$ cat src/rtl/ipv_slot_if.sv
// Lane-side bundle of the IPV slot scheduler: requester handshake, reducer
// serial/result path and the tagged response.
interface ipv_slot_if #(
  parameter int K = 4,
  parameter int N = 4
);
  localparam int ID_W = ($clog2(N) > 1) ? $clog2(N) : 1;

  logic [N-1:0]   req;
  logic [N*K-1:0] req_bits;
  logic [N-1:0]   gnt;
  logic           ipv_out;
  logic [K-1:0]   vov_in;
  logic           rsp_valid;
  logic [ID_W-1:0] rsp_id;
  logic [K-1:0]   rsp_vov;
  logic           busy;

  modport master (
    output req, req_bits, vov_in,
    input  gnt, ipv_out, rsp_valid, rsp_id, rsp_vov, busy
  );

  modport slave (
    input  req, req_bits, vov_in,
    output gnt, ipv_out, rsp_valid, rsp_id, rsp_vov, busy
  );
endinterface

$ cat src/rtl/ipv_slot_scheduler.sv
// Round-robin sharing of one serial IPV reducer: grant once per K-cycle slot,
// shift the winning frame out LSB first, and tag the reducer result with the winner id.
module ipv_slot_scheduler #(
  parameter int K       = 4,
  parameter int N       = 4,
  parameter int RES_LAT = 3
) (
  input  logic     clk,
  input  logic     rst_n,
  ipv_slot_if.slave bus
);
  localparam int ID_W = ($clog2(N) > 1) ? $clog2(N) : 1;
  localparam logic [2:0] PH_LAST = 3'(K - 1);

  logic [2:0]      phase_r;
  logic [ID_W-1:0] ptr_r;
  logic [K-1:0]    shift_r;
  logic            ipv_r;
  logic            active_r;
  logic [ID_W-1:0] act_id_r;
  logic [RES_LAT-1:0] pipe_vld_r;
  logic [ID_W-1:0] pipe_id_r [RES_LAT];

  logic            slot_end_s;
  logic            any_req_s;
  logic [N-1:0]    ge_mask_s;
  logic [N-1:0]    hi_req_s;
  logic [N-1:0]    pick_src_s;
  logic [N-1:0]    win_onehot_s;
  logic [ID_W-1:0] win_id_s;
  logic [ID_W-1:0] next_ptr_s;
  logic [K-1:0]    win_bits_s;

  assign slot_end_s = (phase_r == PH_LAST);
  assign any_req_s  = |bus.req;
  assign next_ptr_s = (win_id_s == ID_W'(N - 1)) ? {ID_W{1'b0}} : win_id_s + ID_W'(1);

  // Round-robin pick: lowest requester at or above the pointer, else lowest overall.
  always_comb begin
    ge_mask_s    = ~((N'(1) << ptr_r) - N'(1));
    hi_req_s     = bus.req & ge_mask_s;
    pick_src_s   = (hi_req_s != {N{1'b0}}) ? hi_req_s : bus.req;
    win_onehot_s = pick_src_s & (~pick_src_s + N'(1));
    win_id_s     = {ID_W{1'b0}};
    win_bits_s   = {K{1'b0}};
    for (int i = 0; i < N; i++) begin
      win_id_s   = win_id_s | (win_onehot_s[i] ? ID_W'(i) : {ID_W{1'b0}});
      win_bits_s = win_bits_s | (win_onehot_s[i] ? bus.req_bits[i*K +: K] : {K{1'b0}});
    end
  end

  // Free-running slot phase, in lockstep with the reducer's own slot counter.
  always_ff @(posedge clk or negedge rst_n) begin
    if (!rst_n) begin
      phase_r <= 3'd0;
    end else begin
      phase_r <= slot_end_s ? 3'd0 : phase_r + 3'd1;
    end
  end

  // Frame capture at slot end; bit 0 goes straight to the output register so
  // phase 0 of the next slot already carries it.
  always_ff @(posedge clk or negedge rst_n) begin
    if (!rst_n) begin
      ptr_r    <= {ID_W{1'b0}};
      shift_r  <= {K{1'b0}};
      ipv_r    <= 1'b0;
      active_r <= 1'b0;
      act_id_r <= {ID_W{1'b0}};
    end else if (slot_end_s) begin
      active_r <= any_req_s;
      act_id_r <= win_id_s;
      ipv_r    <= win_bits_s[0];
      shift_r  <= {1'b0, win_bits_s[K-1:1]};
      ptr_r    <= any_req_s ? next_ptr_s : ptr_r;
    end else begin
      ipv_r    <= shift_r[0];
      shift_r  <= {1'b0, shift_r[K-1:1]};
    end
  end

  // Tag delay line: RES_LAT cycles matches the reducer's result latency.
  always_ff @(posedge clk or negedge rst_n) begin
    if (!rst_n) begin
      pipe_vld_r <= {RES_LAT{1'b0}};
      for (int s = 0; s < RES_LAT; s++) begin
        pipe_id_r[s] <= {ID_W{1'b0}};
      end
    end else begin
      pipe_vld_r[0] <= slot_end_s & active_r;
      pipe_id_r[0]  <= (slot_end_s & active_r) ? act_id_r : {ID_W{1'b0}};
      for (int s = 1; s < RES_LAT; s++) begin
        pipe_vld_r[s] <= pipe_vld_r[s-1];
        pipe_id_r[s]  <= pipe_id_r[s-1];
      end
    end
  end

  assign bus.gnt       = slot_end_s ? win_onehot_s : {N{1'b0}};
  assign bus.ipv_out   = ipv_r;
  assign bus.rsp_valid = pipe_vld_r[RES_LAT-1];
  assign bus.rsp_id    = pipe_vld_r[RES_LAT-1] ? pipe_id_r[RES_LAT-1] : {ID_W{1'b0}};
  assign bus.rsp_vov   = pipe_vld_r[RES_LAT-1] ? bus.vov_in : {K{1'b0}};
  assign bus.busy      = active_r | (|pipe_vld_r);
endmodule

$ cat src/flat_wrapper.sv
// flat-port wrapper written by rule: the top's interface ports become plain ports
module ipv_slot_scheduler_flat 
#(
  parameter int K       = 4,
  parameter int N       = 4,
  parameter int RES_LAT = 3
)
  (clk, rst_n, bus_req, bus_req_bits, bus_vov_in, bus_gnt, bus_ipv_out, bus_rsp_valid, bus_rsp_id, bus_rsp_vov, bus_busy);
  ipv_slot_if #(.K(K), .N(N)) bus_i ();
  input  logic clk;
  input  logic rst_n;
  input wire logic [$bits(bus_i.req)-1:0] bus_req;
  input wire logic [$bits(bus_i.req_bits)-1:0] bus_req_bits;
  input wire logic [$bits(bus_i.vov_in)-1:0] bus_vov_in;
  output wire logic [$bits(bus_i.gnt)-1:0] bus_gnt;
  output wire logic [$bits(bus_i.ipv_out)-1:0] bus_ipv_out;
  output wire logic [$bits(bus_i.rsp_valid)-1:0] bus_rsp_valid;
  output wire logic [$bits(bus_i.rsp_id)-1:0] bus_rsp_id;
  output wire logic [$bits(bus_i.rsp_vov)-1:0] bus_rsp_vov;
  output wire logic [$bits(bus_i.busy)-1:0] bus_busy;
  assign bus_i.req = bus_req;
  assign bus_i.req_bits = bus_req_bits;
  assign bus_i.vov_in = bus_vov_in;
  assign bus_gnt = bus_i.gnt;
  assign bus_ipv_out = bus_i.ipv_out;
  assign bus_rsp_valid = bus_i.rsp_valid;
  assign bus_rsp_id = bus_i.rsp_id;
  assign bus_rsp_vov = bus_i.rsp_vov;
  assign bus_busy = bus_i.busy;
  ipv_slot_scheduler #(.K(K), .N(N), .RES_LAT(RES_LAT)) u_core (.clk(clk), .rst_n(rst_n), .bus(bus_i));
endmodule
$ cat config.mk
export PLATFORM = ihp-sg13g2
export DESIGN_NAME = ipv_slot_scheduler_flat
export DESIGN_NICKNAME = d
export VERILOG_FILES = /design/src/rtl/ipv_slot_if.sv /design/src/rtl/ipv_slot_scheduler.sv /design/src/flat_wrapper.sv
export SDC_FILE = /design/constraint.sdc
export NUM_CORES = 1
export LEC_CHECK = 0
export ABC_CLOCK_PERIOD_IN_PS = 950
export BUFFER_PORTS_ARGS = -buffer_cell sg13g2_buf_2
export CAP_MARGIN = 25
export CORE_AREA = 17 17 82 85
export DETAILED_ROUTE_END_ITERATION = 12
export DIE_AREA = 0 0 99 102
export PLACE_DENSITY = 0.77
export SLEW_MARGIN = 20
export SYNTH_ARGS = -nofsm -noshare
export SYNTH_HDL_FRONTEND = slang
export SYNTH_SLANG_ARGS = --single-unit
$ cat constraint.sdc
create_clock -name clk -period 0.95 [get_ports clk]
set_input_delay 0.095 -clock clk [delete_from_list [all_inputs] [get_ports clk]]
set_output_delay 0.095 -clock clk [all_outputs]
set_load 0.02 [all_outputs]
==> flow_summary.ini, run 1 <==
[clock_tree]
cts_buffer_depth = 2
cts-root-buf = buf_2
cts_made_buffers = 5
cts.clk_slew.worst_paths_ps = 60
cts_tree = done
ctsHoldBuffers = 0
clock-sinks = 21
clk_latency_ps = 190
htreeDepth = 2

[placed_design]
dp_hpwl_um = 2980
placed_cell_area_um2 = 2190
io_buffers = 38
gp_congestion = 0.599
placed_cells = 148

[timing]
rsz0062_at_grt = yes
worst_slack_ps = -185
finalSetupTns_ps = -1540
fmax_mhz = 881
relSlewSlack_pct = 92.9
drv_fanout = 0
skew_ps = 4.96
hold_viol_final = 0
min_period_ps = 1140
tightest_slew_ps = 179
maxSlewViolCount = 0
setup_viol = 11
timing.hold.ws_ps = 99.8
period_share_pct = 120

[floorplanning]
fp.dieArea_um2 = 10100
die_y_um = 102
start_util_pct = 42.3
rows = 17
ios = 39
tap_cells = 0
die_w_um = 99
coreArea_um2 = 4130

[global_route]
grt_pass1_vias = 1040
grt_max_degree = 9
track_usage_pct = 6.02
grt_first_pass_wirelength_um = 6580
antenna_found_initial = 0
grt_remaining_overflow = 0

[critical_path]
path_cells = nor2b_2 -> or2_1 -> a221oi_1 -> buf_2 -> and2_1 -> buf_2
cp_common_cell = buf_2
critPathMaxFanout = 5
required_ps = 850
crit_family = simple AND/OR/NAND/NOR gates
crit_buf_inv = 2
endpoint_kind = primary output
crit_path_start_kind = flop
cp.arrival_ps = 1040
reg2reg_slack_ps = -170
critPathSlowestCell = dfrbpq_2
cp_slowest_stage_delay_ps = 230
crit_type = reg2out

[power]
ir_drop_v = 0.00403
leakage_nw = 120
p_per_area_nw_per_um2 = 824

[layout]
design_area_um2 = 2450
num-fill-cells = 231
nets = 192
seq_area_um2 = 1030
finalNonFillerCells = 167
final_core_util_pct = 59.2
area_growth_pct = 39.9
multiInputGateArea_um2 = 691
diodes = 0
final_layout_size_suffix_gt1_share_pct = 38.3

[worst_hold_path]
hp-class = in2reg

[synth]
synth_area_leaders = dfrbpq_1 59%, and2_1 7.3%, a221oi_1 5.0%
synth_seq_cells = 21
netlist.top_cell.by_area = dfrbpq_1
synth_area_um2 = 1750
syn_nets = 121
yosysWarnings = 1
syn_inst = 95
synth_most_common_cell = dfrbpq_1
synth_cell_types = 22
synth_commonest_cells = 21 x dfrbpq_1, 14 x and2_1, 8 x a22oi_1, 8 x inv_1, 8 x nor2_1
synth_ff_type = dfrbpq_1
synth-seq-area-share_pct = 58.8
syn_area_per_cell_um2 = 18.4
synth_top_area_share_pct = 58.8

[run]
drv_cap = 0

[route]
drt_wl_total_um = 4200
via_per_inst = 5.81
via_count = 971
drt_iter0_markers = 76
wl_per_cell_um = 25.1
drc = 0
antenna_left = 0
drtPass1Iterations = 4

[status]
status = complete, but fails checks
failed_checks = setup timing
## worst min-delay path, stage by stage
cell and delay [ps]:
buf_2 60, a22oi_1 60, a22oi_1 60
## kinds of logic (layout without fill, tap and decap cells)
logic type,after synthesis,count (layout),synth area share [%]
mux,2,2,2.08
simple gates,36,36,18.2
compound gates,25,25,15.9
buf+inv,10,82,4.25
flops,21,21,58.8
xor+xnor,1,1,0.830
## worst paths after layout
| check | start | end | depth (start not counted) |
|---|---|---|---|
| max | u_core.ptr_r[0] | bus_gnt[3] | 6 |
| min | bus_req_bits[9] | u_core.shift_r[0] | 3 |
| max reg2reg | u_core.ptr_r[0] | u_core.shift_r[1] | 8 |
| min reg2reg | u_core.pipe_id_r[3] | u_core.pipe_id_r[1] | 0 |
| max in group asynchronous | rst_n | u_core.pipe_vld_r[2] | 2 |
| min in group asynchronous | rst_n | u_core.ptr_r[1] | 1 |
## power by group
group          switching [W]  internal [W]
Combinational       0.000190      0.000201
Sequential         0.0000345       0.00130
Clock               0.000180      0.000114
## area by class of cell
cell class                      count  area share, %
Clock inverter                      3          0.667
Clock buffer                        5           1.85
Multi-Input combinational cell     64           28.2
Inverter                            8           1.78
Timing Repair Buffer               66           25.3
Sequential cell                    21           42.2
## stage by stage
| step | worst slack [ps] | power [W] |
|---|---|---|
| floorplan | -25.9 | 0.00150 |
| global placement | -33.8 | 0.00160 |
| detailed placement | -90.5 | 0.00161 |
| CTS | -140 | 0.00197 |
| global route | -274 | 0.00210 |
| finish | -185 | 0.00202 |
## cells in the final DEF (no fill, tap or decap)
cell      Yosys  routed
a221oi_1      6       6
or2_2         1       1
or2_1         2       2
dfrbpq_2      0       2
a21oi_1       5       2
nor2b_2       1       4
nand2_1       3       3
nand2b_1      1       1
nor2_1        8       5
and2_1       14      14
inv_1         8      11
or4_1         1       1
xor2_1        1       1
a21o_1        1       1
dfrbpq_1     21      19
nor3_2        0       1
nor2_2        0       3
nand3_1       1       1
mux2_1        2       2
a22oi_1       8       8
buf_8         1       4
buf_2         0      46
a21oi_2       0       3
o21ai_1       5       5
buf_1         1      21
## sequential cells by signal, indices dropped and copies added, names as in the netlist
signal / flops
u_core.act_id_r: 2
u_core.active_r: 1
u_core.bus.ipv_out: 1
u_core.phase_r: 3
u_core.pipe_id_r: 6
u_core.pipe_vld_r: 3
u_core.ptr_r: 2
u_core.shift_r: 3
## what timing repair did
action,CTS,global route
resized for setup,17,7
setup buffers,9,8
pin swaps,5,9
hold endpoints to repair,0,0
setup endpoints to repair,11,13
## metal layers
layer,up-vias,wire (um),global-route usage [%]
Metal1,490,-,-
Metal5,-,0,0
Metal3,45,1910,9.51
Metal4,0,221,0.373
Metal2,436,2060,14.7
(Power assumes the default switching activity.)
==> run 2: changes to the inputs <==
--- a/config.mk
+++ b/config.mk
@@ -12,7 +12,8 @@
 export DETAILED_ROUTE_END_ITERATION = 12
 export DIE_AREA = 0 0 99 102
 export PLACE_DENSITY = 0.77
-export SLEW_MARGIN = 20
+export SKIP_LAST_GASP = 1
+export SLEW_MARGIN = 30
 export SYNTH_ARGS = -nofsm -noshare
 export SYNTH_HDL_FRONTEND = slang
 export SYNTH_SLANG_ARGS = --single-unit
==> run 2 against run 1 <==
- the run still ends with setup timing unresolved
- via count increased by 1.5%
- routed wire length shrank 0.55%
- final area is 0.59% higher
- critical path depth unchanged
- power shrank 0.64%
- sequential power hardly changed
- cell count up 1.2%
- clock-buffer cell count unchanged
- clock skew is essentially flat
- die area did not move
==> flow_summary.ini, run 2 (synthesis gave the netlist of run 1 again) <==
[timing]
timing.hold.ws_ps = 100
min_period_ps = 1160
fmax_mhz = 859
period_share_pct = 122
worst_slack_ps = -214
drv_fanout = 0
tightest_slew_ps = 179
rsz0062_at_grt = yes
setup_viol = 11
relSlewSlack_pct = 92.9
maxSlewViolCount = 0
hold_viol_final = 0
skew_ps = 4.67

[critical_path]
critPathMaxFanout = 5
crit_path_start_kind = flop
required_ps = 850
crit_type = reg2out
reg2reg_slack_ps = -190
endpoint_kind = primary output
startpoint = u_core.ptr_r[0]
r2r_start = u_core.ptr_r[0]
cp.arrival_ps = 1070

[floorplanning]
start_util_pct = 42.3
die_y_um = 102
tap_cells = 0
fp.dieArea_um2 = 10100
die_w_um = 99
ios = 39
rows = 17
coreArea_um2 = 4130

[power]
leakage_nw = 121
ir_drop_v = 0.00401
p_per_area_nw_per_um2 = 814

[layout]
final_layout_size_suffix_gt1_share_pct = 38.5
design_area_um2 = 2460
largest_reg_flops = 6
diodes = 0
num-fill-cells = 220
multiInputGateArea_um2 = 688
finalNonFillerCells = 169
final_common_cell = buf_2
top_register = u_core.pipe_id_r
nets = 194
seq_area_um2 = 1030
most-common-layout-cells = 48 x buf_2, 21 x buf_1, 19 x dfrbpq_1
area_growth_pct = 40.8

[route]
metal2Wirelength_um = 1960
metal3_length_um = 1920
via_count = 986
wl_metal4_um = 290
drt_wl_total_um = 4170
drt_iter0_markers = 95
via_per_inst = 5.83
wl_per_cell_um = 24.7
drc = 0
antenna_left = 0
drtPass1Iterations = 4

[global_route]
antenna_found_initial = 0
grt_pass1_vias = 1044
grt_max_degree = 9
grt_remaining_overflow = 0
grt_first_pass_wirelength_um = 6640
track_usage_pct = 6.08

[clock_tree]
clk_latency_ps = 190
cts-root-buf = buf_2
cts.clk_slew.worst_paths_ps = 60
clock-sinks = 21
cts_tree = done
htreeDepth = 2
ctsHoldBuffers = 0
cts_made_buffers = 5
cts_buffer_depth = 2

[placed_design]
gp_congestion = 0.599
placed_cell_area_um2 = 2190
io_buffers = 38
dp_hpwl_um = 2980
placed_cells = 148

[status]
status = complete, but fails checks
failed_checks = setup timing

[worst_hold_path]
hp-class = in2reg
holdCritStartpoint = bus_req_bits[9]

[run]
drv_cap = 0
## run 2: cell count changes in the layout (fill, tap and decap cells not counted)
cell,before,now
buf_2,46,48
nor2b_1,0,1
nor2b_2,4,3
## run 2: repair_timing
item,CTS,global route
gates resized for setup,16,7
endpoints found under the setup margin,11,13
pin swaps,5,7
setup buffers,9,7
## run 2: area by class of cell
type                    count  share of cell area (%)
flip-flops and latches     21                    41.9
clock inverters             3                   0.663
clock buffers               5                    1.84
repair buffers             68                    25.9
inverters                   8                    1.77
multi-input cells          64                    27.9
## run 2: worst max-delay path, stage by stage (launching register included)
cell and delay, ps:
dfrbpq_2 230, nor2b_2 50, or2_1 110, a221oi_1 170
buf_2 130, and2_1 110, buf_8 80
## run 2: stage by stage
stage	total power [W]	TNS, ps	utilization (%)	setup WS [ps]
floorplan	0.00150	-101	-	-25.9
global placement	0.00160	-139	53.0	-33.8
detailed placement	0.00161	-475	53.0	-90.5
CTS	0.00197	-1010	58.3	-140
global route	0.00209	-2300	59.6	-262
finish	0.00200	-1710	59.6	-214
## run 2: metal layers
layer	up-vias	GRT usage [%]	share of wire, %
Metal3	50	9.62	46
Metal4	0	0.373	6.9
Metal2	443	14.8	47
Metal5	-	0	0
Metal1	493	-	-
## run 2: final timing paths
path                                        endpoint  depth (start not counted)
worst min-delay path               u_core.shift_r[0]                          3
max in group asynchronous       u_core.pipe_vld_r[2]                          2
worst min register to register   u_core.pipe_id_r[1]                          0
worst max-delay path                      bus_gnt[3]                          6
min in group asynchronous            u_core.ptr_r[1]                          1
worst max register to register     u_core.shift_r[1]                          8
## run 2: power breakdown
part,total [W],switching (W),internal [W]
sequential,0.00133,0.0000356,0.00130
clock,0.000294,0.000180,0.000114
combinational,0.000378,0.000187,0.000191
==> run 3: changes to the inputs <==
--- a/config.mk
+++ b/config.mk
@@ -5,7 +5,7 @@
 export SDC_FILE = /design/constraint.sdc
 export NUM_CORES = 1
 export LEC_CHECK = 0
-export ABC_CLOCK_PERIOD_IN_PS = 950
+export ABC_CLOCK_PERIOD_IN_PS = 1000
 export BUFFER_PORTS_ARGS = -buffer_cell sg13g2_buf_2
 export CAP_MARGIN = 25
 export CORE_AREA = 17 17 82 85
==> constraint.sdc (replaced) <==
create_clock -name clk -period 1 [get_ports clk]
set_input_delay 0.1 -clock clk [delete_from_list [all_inputs] [get_ports clk]]
set_output_delay 0.1 -clock clk [all_outputs]
set_load 0.02 [all_outputs]
==> run 3 against run 2 <==
- the flow still finishes with violations (setup timing)
- global-route usage down 0.18 points
- power shrank 5.9%
- sequential power shrank 5%
- critical path depth increased by 1
- critical endpoint is now bus_gnt[1]
- largest cell class unchanged
- highest routed layer unchanged
==> flow_summary.ini, run 3 (synthesis gave the netlist of run 1 again) <==
[status]
status = complete, but fails checks
failed_checks = setup timing

[route]
antenna_left = 0
drt_wl_total_um = 3930
drc = 0
drtPass1Iterations = 4
via_count = 953
drt_iter0_markers = 58
wl_per_cell_um = 23.3
via_per_inst = 5.64

[clock_tree]
clk_latency_ps = 190
clock-sinks = 21
cts_buffer_depth = 2
cts.clk_slew.worst_paths_ps = 60
htreeDepth = 2
cts_tree = done
cts-root-buf = buf_2
cts_made_buffers = 5
ctsHoldBuffers = 0

[floorplanning]
ios = 39
rows = 17
die_w_um = 99
coreArea_um2 = 4130
fp.dieArea_um2 = 10100
tap_cells = 0
start_util_pct = 42.3
die_y_um = 102

[layout]
most-common-layout-cells = 52 x buf_2, 19 x dfrbpq_1, 17 x buf_1
final_layout_size_suffix_gt1_share_pct = 38.5
final_common_cell = buf_2
design_area_um2 = 2450
top_register = u_core.pipe_id_r
final_core_util_pct = 59.3
area_growth_pct = 40.0
diodes = 0
nets = 194
largest_reg_flops = 6

[global_route]
grt_remaining_overflow = 0
track_usage_pct = 5.90
antenna_found_initial = 0
grt_pass1_vias = 1033
grt_max_degree = 9
grt_first_pass_wirelength_um = 6570

[power]
leakage_nw = 123
p_per_area_nw_per_um2 = 770
power_w = 0.00189
ir_drop_v = 0.00730

[timing]
hold_viol_final = 0
relSlewSlack_pct = 91.5
rsz0062_at_grt = yes
setup_viol = 8
period_share_pct = 112
min_period_ps = 1120
timing.hold.ws_ps = 118
maxSlewViolCount = 0
worst_slack_ps = -124
tightest_slew_ps = 212
skew_ps = 5.51
drv_fanout = 0
fmax_mhz = 890

[worst_hold_path]
hp-class = in2reg
whs_path_depth = 3

[critical_path]
reg2reg_slack_ps = -100
critPathMaxFanout = 7
cp.arrival_ps = 1020
crit_path_start_kind = flop
required_ps = 900
reg2reg_depth = 7
crit_type = reg2out
endpoint_kind = primary output

[placed_design]
io_buffers = 38
place_ws_ps = -54.5
gp_congestion = 0.563
placed_cell_area_um2 = 2180
dp_hpwl_um = 2940

[run]
drv_cap = 0
## run 3: cell count changes in the layout (fill, tap and decap cells not counted)
| cell | delta |
|---|---|
| a21oi_2 | -3 |
| nor2_1 | +1 |
| nor2_2 | -1 |
| a21oi_1 | +3 |
| buf_1 | -4 |
| buf_2 | +4 |
## run 3: timing repair
| action | 4_1_cts | 5_1_grt |
|---|---|---|
| setup endpoints to repair | 11 | 13 |
| pin swaps | 7 | 3 |
| resized for setup | 18 | 4 |
| setup buffers | 18 | 0 |
## run 3: critical path: stages (launching register included)
cell,delay (ps)
dfrbpq_2,220
buf_2,90
a21oi_1,70
nor2_1,50
nor3_2,90
buf_2,110
and2_1,110
buf_8,80
## run 3: path summary, 6_finish.rpt
kind	startpoint	end
setup / recovery	u_core.ptr_r[1]	bus_gnt[1]
hold / removal	bus_req_bits[10]	u_core.shift_r[1]
setup reg to reg	u_core.ptr_r[0]	u_core.bus.ipv_out
hold reg to reg	u_core.pipe_id_r[3]	u_core.pipe_id_r[1]
max in group asynchronous	rst_n	u_core.phase_r[1]
min in group asynchronous	rst_n	u_core.act_id_r[1]
## run 3: per-layer routing
layer,vias up,track usage (%),wire length (um)
Metal5,-,0,0
Metal4,0,0.466,88
Metal2,437,13.7,1930
Metal1,494,-,-
Metal3,22,9.81,1910
## run 3: power breakdown
group          internal, W  switching [W]
Sequential         0.00123      0.0000311
Combinational     0.000178       0.000164
Clock             0.000109       0.000172
Total              0.00152       0.000367
## run 3: layout make-up
type	instances	area (um2)
Fill cell	217	1680
Clock buffer	5	45.4
Multi-Input combinational cell	64	668
Timing Repair Buffer	68	644
Sequential cell	21	1030
Clock inverter	3	16.3
Inverter	8	43.5
## run 3: through the flow
stage,TNS [ps],std cells
finish,-759,169
global route,-1610,169
CTS,-598,173
detailed placement,-155,147
global placement,0,146
floorplan,0,95
